$ cat config.mk
export PLATFORM = ihp-sg13g2
export DESIGN_NAME = ifetch_prefetch_buffer
export DESIGN_NICKNAME = d
export VERILOG_FILES = /design/src/rtl/ifetch_prefetch_buffer.sv
export SDC_FILE = /design/constraint.sdc
export NUM_CORES = 1
export LEC_CHECK = 0
export ABC_AREA = 1
export BUFFER_PORTS_ARGS = -buffer_cell sg13g2_buf_2
export CORE_UTILIZATION = 50
export DETAILED_ROUTE_END_ITERATION = 10
export PLACE_DENSITY = 0.83
export SETUP_SLACK_MARGIN = 0.02
export SYNTH_ARGS = -nofsm -noshare
export SYNTH_HDL_FRONTEND = slang
export SYNTH_SLANG_ARGS = --single-unit
$ cat constraint.sdc
create_clock -name clk -period 2 [get_ports clk]
set_input_delay 0.4 -clock clk [delete_from_list [all_inputs] [get_ports clk]]
set_output_delay 0.4 -clock clk [all_outputs]
set_load 0.03 [all_outputs]
$ cat src/rtl/ifetch_prefetch_buffer.sv
// -----------------------------------------------------------------------------
// ifetch_prefetch_buffer
//
// Instruction-fetch front end. It owns the fetch PC and issues word requests
// to an instruction memory with variable-latency, in-order responses. Returned
// words are buffered with their PCs in a DEPTH-entry FIFO. A redirect from
// execute flushes the FIFO and re-steers fetch. Responses for requests that
// were already in flight at the redirect are counted and discarded.
//
// Optional feature macro: IFETCH_BYPASS_EN
//   When defined, a response arriving while the FIFO is empty and nothing is
//   being dropped is presented combinationally on instr/instr_pc. This saves
//   one cycle of fetch latency.
//
// Parameters:
//   XLEN     - PC / address width
//   DEPTH    - FIFO entries (power of 2, >= 2); also caps buffered + in-flight
//   RESET_PC - first fetch address after reset
//
// Ports:
//   clk             in   clock, rising edge
//   rst             in   synchronous reset, active low
//   imem_req_valid  out  fetch request valid
//   imem_req_ready  in   memory accepts request
//   imem_req_addr   out  word-aligned fetch address
//   imem_rsp_valid  in   response word valid (one per accepted request, in order)
//   imem_rsp_data   in   response instruction word
//   redirect_valid  in   flush and re-steer (single-cycle pulse)
//   redirect_pc     in   new fetch address (bits [1:0] ignored)
//   instr_valid     out  head instruction valid
//   instr_ready     in   consumer takes head when instr_valid && instr_ready
//   instr           out  head instruction word
//   instr_pc        out  PC of head instruction
//   occupancy       out  number of buffered entries
// -----------------------------------------------------------------------------
module ifetch_prefetch_buffer #(
    parameter int              XLEN     = 32,
    parameter int              DEPTH    = 4,
    parameter logic [XLEN-1:0] RESET_PC = '0
) (
    input  logic                       clk,
    input  logic                       rst,
    output logic                       imem_req_valid,
    input  logic                       imem_req_ready,
    output logic [XLEN-1:0]            imem_req_addr,
    input  logic                       imem_rsp_valid,
    input  logic [31:0]                imem_rsp_data,
    input  logic                       redirect_valid,
    input  logic [XLEN-1:0]            redirect_pc,
    output logic                       instr_valid,
    input  logic                       instr_ready,
    output logic [31:0]                instr,
    output logic [XLEN-1:0]            instr_pc,
    output logic [$clog2(DEPTH+1)-1:0] occupancy
);

    localparam int AW = $clog2(DEPTH);
    localparam int CW = $clog2(DEPTH+1);

    // Architectural state
    logic [XLEN-1:0] fetch_pc_q, fetch_pc_d;
    logic [XLEN-1:0] rsp_pc_q, rsp_pc_d;
    logic [AW-1:0]   wr_ptr_q, wr_ptr_d;
    logic [AW-1:0]   rd_ptr_q, rd_ptr_d;
    logic [CW-1:0]   count_q, count_d;
    logic [CW-1:0]   outstanding_q, outstanding_d;
    logic [CW-1:0]   drop_cnt_q, drop_cnt_d;

    // FIFO storage (no reset needed; validity is tracked by count_q)
    logic [31:0]     data_mem [DEPTH];
    logic [XLEN-1:0] pc_mem   [DEPTH];

    // Last presented head, so instr/instr_pc hold while the FIFO is empty
    logic [31:0]     last_instr_q;
    logic [XLEN-1:0] last_pc_q;

    logic [CW:0]     slots_used;
    logic            req_fire;
    logic            rsp_live;
    logic            bypass;
    logic            fifo_push;
    logic            fifo_pop;
    logic [XLEN-1:0] redirect_pc_aligned;

    assign redirect_pc_aligned = redirect_pc & ~XLEN'(3);

    // Capacity is judged only from registered state, so instr_ready has no
    // combinational path to imem_req_valid.
    assign slots_used     = {1'b0, count_q} + {1'b0, outstanding_q};
    assign imem_req_valid = rst && !redirect_valid && (slots_used < (CW+1)'(DEPTH));
    assign imem_req_addr  = fetch_pc_q;
    assign req_fire       = imem_req_valid && imem_req_ready;

    // A response is kept only when no stale responses remain to be dropped.
    assign rsp_live = imem_rsp_valid && (drop_cnt_q == '0);

`ifdef IFETCH_BYPASS_EN
    assign bypass = rsp_live && (count_q == '0) && !redirect_valid;
`else
    assign bypass = 1'b0;
`endif

    assign instr_valid = (count_q != '0) || bypass;
    assign occupancy   = count_q;

    always_comb begin
        instr    = last_instr_q;
        instr_pc = last_pc_q;
        if (count_q != '0) begin
            instr    = data_mem[rd_ptr_q];
            instr_pc = pc_mem[rd_ptr_q];
        end else if (bypass) begin
            instr    = imem_rsp_data;
            instr_pc = rsp_pc_q;
        end
    end

    // A bypassed word that is consumed immediately is never written.
    assign fifo_pop  = (count_q != '0) && instr_ready && !redirect_valid;
    assign fifo_push = rsp_live && !redirect_valid && !(bypass && instr_ready);

    always_comb begin
        fetch_pc_d    = fetch_pc_q;
        rsp_pc_d      = rsp_pc_q;
        wr_ptr_d      = wr_ptr_q;
        rd_ptr_d      = rd_ptr_q;
        count_d       = count_q;
        drop_cnt_d    = drop_cnt_q;
        // No request is issued in a redirect cycle, so this is also the
        // post-redirect outstanding count.
        outstanding_d = outstanding_q + CW'(req_fire) - CW'(imem_rsp_valid);

        if (redirect_valid) begin
            fetch_pc_d = redirect_pc_aligned;
            rsp_pc_d   = redirect_pc_aligned;
            wr_ptr_d   = '0;
            rd_ptr_d   = '0;
            count_d    = '0;
            // Everything still in flight, including a response landing now,
            // belongs to the old path.
            drop_cnt_d = outstanding_q - CW'(imem_rsp_valid);
        end else begin
            if (req_fire) begin
                fetch_pc_d = fetch_pc_q + XLEN'(4);
            end
            if (imem_rsp_valid && (drop_cnt_q != '0)) begin
                drop_cnt_d = drop_cnt_q - CW'(1);
            end
            if (rsp_live) begin
                rsp_pc_d = rsp_pc_q + XLEN'(4);
            end
            if (fifo_push) begin
                wr_ptr_d = wr_ptr_q + AW'(1);
            end
            if (fifo_pop) begin
                rd_ptr_d = rd_ptr_q + AW'(1);
            end
            count_d = count_q + CW'(fifo_push) - CW'(fifo_pop);
        end
    end

    always_ff @(posedge clk) begin
        if (!rst) begin
            fetch_pc_q    <= RESET_PC;
            rsp_pc_q      <= RESET_PC;
            wr_ptr_q      <= '0;
            rd_ptr_q      <= '0;
            count_q       <= '0;
            outstanding_q <= '0;
            drop_cnt_q    <= '0;
        end else begin
            fetch_pc_q    <= fetch_pc_d;
            rsp_pc_q      <= rsp_pc_d;
            wr_ptr_q      <= wr_ptr_d;
            rd_ptr_q      <= rd_ptr_d;
            count_q       <= count_d;
            outstanding_q <= outstanding_d;
            drop_cnt_q    <= drop_cnt_d;
        end
    end

    always_ff @(posedge clk) begin
        if (rst && fifo_push) begin
            data_mem[wr_ptr_q] <= imem_rsp_data;
            pc_mem[wr_ptr_q]   <= rsp_pc_q;
        end
        if (instr_valid) begin
            last_instr_q <= instr;
            last_pc_q    <= instr_pc;
        end
    end

endmodule

Word-level counts from Yosys, hierarchy flattened
Memory sizes are Yosys's and may differ from the RTL's. A register that Yosys moved wholly into a read port is not among the register bits.
Cells that the tools add are included.
Widths: inputs -> output; s select.

cells by class
  add/sub/neg operators = 11
  multiply operators = 0
  divide/modulo/power cells = 0
  $lt $le $gt $ge = 1
  equality and inequality tests = 0
  shifts and indexed selects = 0
  multiplexer cells = 14
  bitwise operators = 1
  reduce and logical (&&, ||, !) cells = 17

operators with widths
  operator               count
  $mux 32                6
  $add 32x3->32 const B  2
  $logic_and 1x1->1      9
  $sub 3x1->3            3
  $mux 2                 4
  $add 3x1->3            2
  $mux 3                 2
  $reduce_bool 2->1      3
  $reduce_bool 3->1      2
  $add 2x1->2 const B    2
  $add 3x3->4            1
  $lt 4x3->1 const B     1
  $logic_not 3->1        1
  $sub 3x1->3 const B    1
  $mux 1                 2
  $reduce_or 2->1        1
  $logic_not 1->1        1
  $not 1->1              1

word-level totals
  register bits after elaboration = 141
  bits in latches = 0
  bits in writable memories = 256
  bits in read-only memories = 0
  bits of input ports = 70
  memories kept = 2

memory list
  memory    depth  width  rd ports  clocked after Yosys merged registers in  write ports  line  RTL
  data_mem  4      32     1         1                                        1            70    logic [31:0] data_mem [DEPTH];
  pc_mem    4      32     1         1                                        1            71    logic [XLEN-1:0] pc_mem [DEPTH];

Depth between registers and ports, before layout
Gate-level depths: netlist (run 1).

  depth after elaboration = 6
  gate-level depth with buffers = 21
  gate-level depth less buffers = 16

Worst setup path before layout (run 1)
Ideal clock, no wire load.

  path type = input port to flip-flop
  start = input port rst
  end = register fetch_pc_q[30] (netlist: imem_req_addr[30])
  arrival time = 2233 ps
  path slack = -359 ps
  cell stages on the path = 12
  buffers on the path = 3
  path through = buf_1 -> inv_1 -> nor2_1 -> inv_1 -> nor4_1 -> nand2_1 -> inv_1 -> nor2_1 -> buf_1 -> buf_1 -> a22oi_1 -> a21oi_2

on the way
  longest elaborated chain between the ends = 4

ends and longest elaborated chain
  element                          line  RTL
  from (decl)                      42    input logic rst,
  $logic_and 1x1->1 (2 in series)  90    assign imem_req_valid = rst && !redirect_valid && (slots_used < (CW+1)'(DEPTH));
  net imem_req_valid               43    output logic imem_req_valid,
  $logic_and 1x1->1                92    assign req_fire = imem_req_valid && imem_req_ready;
  $reduce_bool 2->1 (no line)      --
  to (signal assigned)             172   fetch_pc_q <= fetch_pc_d;
  to (decl)                        61    logic [XLEN-1:0] fetch_pc_q, fetch_pc_d;

The timed path passes the listed nets, and every way through them passes these cells.
A chain may end at the register's enable or synchronous reset.

Worst setup path in the final report (run 1)
  start = register rsp_pc_q[3]
  end = register rsp_pc_q[29]

on the way
  longest elaborated chain between the ends = 3

ends and longest elaborated chain
  element                 line  RTL
  from (decl)             62    logic [XLEN-1:0] rsp_pc_q, rsp_pc_d;
  from (signal assigned)  173   rsp_pc_q <= rsp_pc_d;
  $add 32x3->32           150   rsp_pc_d = rsp_pc_q + XLEN'(4);
  $mux 32                 149   if (rsp_live) begin
  $mux 32                 133   if (redirect_valid) begin

Every way passes these cells. The select of a mux whose other input is x is not followed.

==> results of run 1 <==
## how the worst max path moves through the flow
| stage | to | depth (start not counted) | slack [ps] | start |
|---|---|---|---|---|
| 5_1_grt | rsp_pc_q[29] | 19 | -650 | rsp_pc_q[3] |
| 3_5_place_dp | rsp_pc_q[29] | 19 | -220 | rsp_pc_q[3] |
| 4_1_cts | rsp_pc_q[31] | 18 | -270 | rsp_pc_q[3] |
| 2_1_floorplan | imem_req_addr[31] | 20 | -220 | imem_req_addr[2] |
| 6_report | rsp_pc_q[29] | 19 | -460 | rsp_pc_q[3] |
| 3_3_place_gp | rsp_pc_q[29] | 19 | -90 | rsp_pc_q[3] |
## cell type report
cell class / count / area (um2) / area share [%]
multi-input combinational: 1324 / 12700 / 29.7
inverter: 204 / 1150 / 2.69
timing repair buffer: 494 / 4440 / 10.3
clock buffer: 66 / 2800 / 6.52
sequential: 387 / 19000 / 44.2
tie: 389 / 2820 / 6.57
## flip-flops by register name (all words and copies together), names as in the netlist, named ones only
name,count
data_mem,128
pc_mem,120
rd_ptr_q,2
last_pc_q,32
occupancy,3
outstanding_q,3
imem_req_addr,30
rsp_pc_q,30
drop_cnt_q,3
last_instr_q,32
wr_ptr_q,2
## metal layers
| metal | vias to the layer above | part of all wire, % | GRT usage [%] |
|---|---|---|---|
| Metal1 | 8430 | - | - |
| Metal2 | 7566 | 52 | 24.7 |
| Metal3 | 542 | 43 | 15.5 |
| Metal4 | 7 | 4.7 | 0.204 |
| Metal5 | - | 0.051 | 0 |
## kinds of logic (layout without fill, tap and decap cells)
| kind of cell | Yosys count | count (layout) | synth area share (%) |
|---|---|---|---|
| AOI/OAI and AO/OA | 667 | 667 | 18.2 |
| muxes | 124 | 124 | 6.62 |
| DFF | 387 | 387 | 55.7 |
| and+or+nand+nor | 524 | 524 | 12.1 |
| buffers and inverters | 365 | 764 | 6.97 |
| other | 2 | 389 | 0.0427 |
| xor gates and xnor gates | 9 | 9 | 0.384 |
## layout by cell type (no fill, tap or decap), types with 7 or more instances in the layout
cell type	netlist	final
a21oi_1	142	138
a221oi_1	8	8
a22oi_1	36	36
buf_1	150	230
buf_16	0	57
buf_2	2	220
buf_4	7	29
buf_8	2	24
dfrbpq_1	387	377
dfrbpq_2	0	10
inv_1	201	190
inv_2	3	11
mux2_1	124	124
nand2_1	320	313
nand2_2	4	11
nand3_1	46	46
nor2_1	104	99
nor2b_1	9	9
nor3_1	8	7
nor3_2	12	13
o21ai_1	478	478
tiehi	1	387
## metrics by stage
step                      total power, mW  setup slack (ps)  instance area, um2  std cells  hold WS, ps
final                                22.8              -462               42900       2864          268
after global routing                 23.6              -651               42900       2864          231
after CTS                            22.8              -271               42400       2833          235
after detailed placement             16.1              -219               39400       2751          265
after global placement               15.9             -92.3               39400       2750          264
after floorplan                      14.9              -221               36900       2465          255
## timing repair
item,in CTS,in global routing
hold endpoints to repair,0,0
setup buffers,16,32
endpoints found under the setup margin,77,81
gates resized for setup,34,66
pin swaps,7,16
## power by group through the flow
stage	combinational [mW]	clock [mW]	sequential (mW)
4_1_cts	3.29	6.76	12.8
6_report	3.33	6.74	12.8
3_5_place_dp	3.24	0	12.9
5_1_grt	3.65	7.05	12.9
2_1_floorplan	2.21	0	12.7
3_3_place_gp	3.13	0	12.8
==> flow_summary.yaml, run 1 <==
run_status:
  status: "complete, but fails checks"
  violations: "negative setup slack"
sta:
  setup_slack_ps: -462
  worst_slew_pin_slew_ps: 314
  maxSlewHeadroom_pct: 87.5
  drv_fanout: 0
  rsz0062_at_grt: "true"
  finClkSkew_ps: 6.90
  post-route-period-util_pct: 123
  timing.fmax_mhz: 406
  hold_viol: 0
  tns_ps: -4460
  setup-violations-final: 18
  finalMaxSlewViolations: 0
  finalCriticalPeriod_ps: 2460
yosys:
  synth_cell_types: 33
  synth_area_leader_cell: "dfrbpq_1"
  netlist_instances: 2078
  ys.flop_type: "dfrbpq_1"
  syn_area_per_cell_um2: 16.4
  ys_ff_latch: 387
  synth_common_cells: "o21ai_1, dfrbpq_1, nand2_1"
  synth.most_common_cell: "o21ai_1"
  syn-cell-area_mm2: 0.0340
  ys_warn_count: 1
  synth_top_area_share_pct: 55.7
  synthTopCellsByArea: "dfrbpq_1, o21ai_1, nand2_1"
  ys_seq_area_share_pct: 55.7
power:
  p_sw_share_pct: 20.5
  clock_power_share_pct: 29.5
  internal_power_mw: 18.1
  power_frac_seq_pct: 55.9
  comb_power_share_pct: 14.6
  powerDensity_mw_per_mm2: 532
  switchingPower_mw: 4.69
  p_leak_nw: 1800
  peakVddDrop_mv: 12.8
placed_design:
  hpwl_um: 51300
  io_buffers: 166
  gp_congestion: 0.525
route:
  metal2_length_um: 35900
  wl_metal4_um: 3210
  drt-total-wl_um: 68900
  drc: 0
  wl_per_cell_um: 24.0
  vias: 16500
  metal3WireLength_um: 29700
  firstDrtPassIters: 5
  first_iter_violations: 1103
  ant_nets: 0
  vias_per_cell: 5.78
die:
  core_area_mm2: 0.0669
  io_pins: 171
  die_y_um: 296
  fp.dieArea_mm2: 0.0875
  die_x_um: 296
  initial_core_util_pct: 50.9
  tapCellCount: 0
  std_cell_rows: 68
worst_setup_path:
  r2r-end: "rsp_pc_q[29]"
  critPathMaxFanout: 3
  cp_data_arrival_time_ps: 2660
  start_kind: "register"
  crit_buf_inv: 4
  required_ps: 2200
  path_class: "reg -> reg"
  regToRegSetupSlack_ps: -460
  rr_startpoint: "rsp_pc_q[3]"
  r2r_cells: 19
  crit_family: "simple AND/OR/NAND/NOR gates"
  max_stage_delay_ps: 190
  crit_slowest_cell: "dfrbpq_2"
  end_kind: "register"
  crit_path_frequent_cell: "nor3_2"
  path_cells: "nand2_2, nor3_2, nand4_1, nor3_2, nand4_1, buf_2, nor3_2, nand4_1, nor3_2, nand3_1, nor3_2, nand3_1, buf_4, buf_4, inv_4, nand3_1, nand2_1, nand3_1, a21oi_1"
cts:
  ctsHoldBuffers: 0
  cts-htree-levels: 3
  cts_sinks: 387
  path_clk_slew_ps: 30
  clock_path_buffers: 3
  ctsRootBufferMaster: "buf_8"
  cts_made_buffers: 58
  cts_tree: "done"
  clk-insertion-delay-late_ps: 350
final_layout:
  drive_gt1_share_pct: 13.7
  fin_util_pct: 64.2
  nNetsFinal: 2928
  syn_to_final_growth_pct: 26.3
  fillers: 3120
  num_antenna_cells: 0
hold_path:
  min_path_cells: 1
  worstHoldEndpoint: "last_pc_q[1]"
  hp-start: "last_pc_q[1]"
  hold_path_class: "reg -> reg"
global_routing:
  antenna_found_initial: 0
  grt_pass1_vias: 16500
  grt_usage_pct: 9.87
  grt_max_degree: 9
  overflow: 0
  grt_pass1_wl_um: 107000
job:
  drv_cap: 0
No activity file was read; power rests on OpenSTA's default activity.
==> run 2: changes to the inputs <==
clock period = 2.1 ns   (was 2 ns; I/O delays follow)
==> flow_summary.yaml, run 2 (synthesis gave the netlist of run 1 again) <==
run_status:
  status: "complete, but fails checks"
  violations: "negative setup slack"
final_layout:
  reg_top3: "data_mem (128), pc_mem (120)"
  stdcell_count: 2848
  final_cell_area_mm2: 0.0426
  syn_to_final_growth_pct: 25.3
  largest_register_ffs: 128
  largest-register: "data_mem"
  nNetsFinal: 2912
  final_common_cell: "o21ai_1"
  num_antenna_cells: 0
  final_cell_mix: "o21ai_1, tiehi, dfrbpq_1"
  drive_gt1_share_pct: 12.8
cts:
  path_clk_slew_ps: 30
  cts_made_buffers: 58
  ctsRootBufferMaster: "buf_8"
  clk-insertion-delay-late_ps: 340
  cts-htree-levels: 3
  cts_tree: "done"
  clock_path_buffers: 3
  cts_sinks: 387
die:
  fp.dieArea_mm2: 0.0875
  initial_core_util_pct: 50.9
  die_x_um: 296
  std_cell_rows: 68
  die_y_um: 296
  tapCellCount: 0
  io_pins: 171
  core_area_mm2: 0.0669
route:
  firstDrtPassIters: 7
  wl_per_cell_um: 23.9
  vias: 16300
  first_iter_violations: 963
  drt-total-wl_um: 68200
  ant_nets: 0
  vias_per_cell: 5.72
  drc: 0
sta:
  finalMaxSlewViolations: 0
  rsz0062_at_grt: "true"
  worst_slew_pin_slew_ps: 343
  drv_fanout: 0
  finalCriticalPeriod_ps: 2360
  maxSlewHeadroom_pct: 86.3
  timing.fmax_mhz: 424
  finClkSkew_ps: 12.1
  post-route-period-util_pct: 112
  hold_viol: 0
  setup-violations-final: 13
  setup_slack_ps: -258
job:
  drv_cap: 0
worst_setup_path:
  crit_slowest_cell: "nor3_2"
  crit_path_frequent_cell: "nor3_2"
  crit_buf_inv: 2
  critPathMaxFanout: 3
  path_cells: "nand2_2, buf_2, nor3_2, nand4_1, nor3_2, nand4_1, nor3_2, nand4_1, buf_2, nor3_2, nand3_1, nor3_2, nand3_1, nor3_2, nand2_2, nand2_2, nand3_1, a21oi_2"
  cp_data_arrival_time_ps: 2560
  required_ps: 2310
  crit_family: "simple AND/OR/NAND/NOR gates"
  end_kind: "register"
  max_stage_delay_ps: 200
  start_kind: "register"
  path_class: "reg -> reg"
global_routing:
  grt_pass1_wl_um: 108000
  grt_max_degree: 9
  grt_pass1_vias: 16500
  overflow: 0
  grt_usage_pct: 9.97
  antenna_found_initial: 0
placed_design:
  dp.cells: 2743
  hpwl_um: 51300
  io_buffers: 166
  place_area_mm2: 0.0393
  gp_congestion: 0.531
power:
  peakVddDrop_mv: 7.24
  powerDensity_mw_per_mm2: 509
  p_leak_nw: 1800
hold_path:
  hold_path_class: "reg -> reg"
## run 2: cell count changes in the layout (fill, tap and decap cells not counted), sizes merged
| cell | before | now |
|---|---|---|
| buf | 560 | 544 |
## run 2: layout make-up
type / instances / area [um2]
fillers: 3199 / 24200
flip-flops and latches: 387 / 19000
multi-input cells: 1324 / 12700
repair buffers: 478 / 4150
tie cells: 389 / 2820
clock buffers: 66 / 2800
inverters: 204 / 1150
## run 2: power breakdown
| group | switching [mW] | total (mW) | internal, mW |
|---|---|---|---|
| Clock | 2.20 | 6.43 | 4.23 |
| Combinational | 1.80 | 3.10 | 1.30 |
| Sequential | 0.449 | 12.2 | 11.7 |
## run 2: worst paths after layout
check | from | cells after the start | slack, ps | to
worst min-delay path | last_pc_q[1] | 1 | 270 | last_pc_q[1]
worst max register to register | imem_req_addr[2] | 18 | -260 | imem_req_addr[31]
worst max-delay path | imem_req_addr[2] | 18 | -260 | imem_req_addr[31]
worst min register to register | last_pc_q[1] | 1 | 270 | last_pc_q[1]
## run 2: layer usage
metal,global-route usage (%),routed length [um]
Metal5,0,0
Metal3,15.6,29600
Metal2,25.2,35800
Metal4,0.0922,2750
## run 2: repair_timing
item,in CTS,in global routing
hold buffers,0,0
setup endpoints to repair,62,74
gates resized for setup,32,31
pin swaps,7,20
setup buffers,40,15
## run 2: per-stage QoR
stage / total power, mW / hold WS, ps / setup WS (ps) / setup TNS (ps) / utilization, %
2_1_floorplan: 14.2 / 255 / -121 / -359 / -
3_3_place_gp: 15.2 / 264 / -32.4 / -69.4 / 58.8
3_5_place_dp: 15.3 / 269 / -116 / -673 / 58.8
4_1_cts: 21.7 / 257 / -65.3 / -353 / 63.6
5_1_grt: 22.4 / 262 / -414 / -3800 / 63.7
6_report: 21.7 / 274 / -258 / -1560 / 63.7
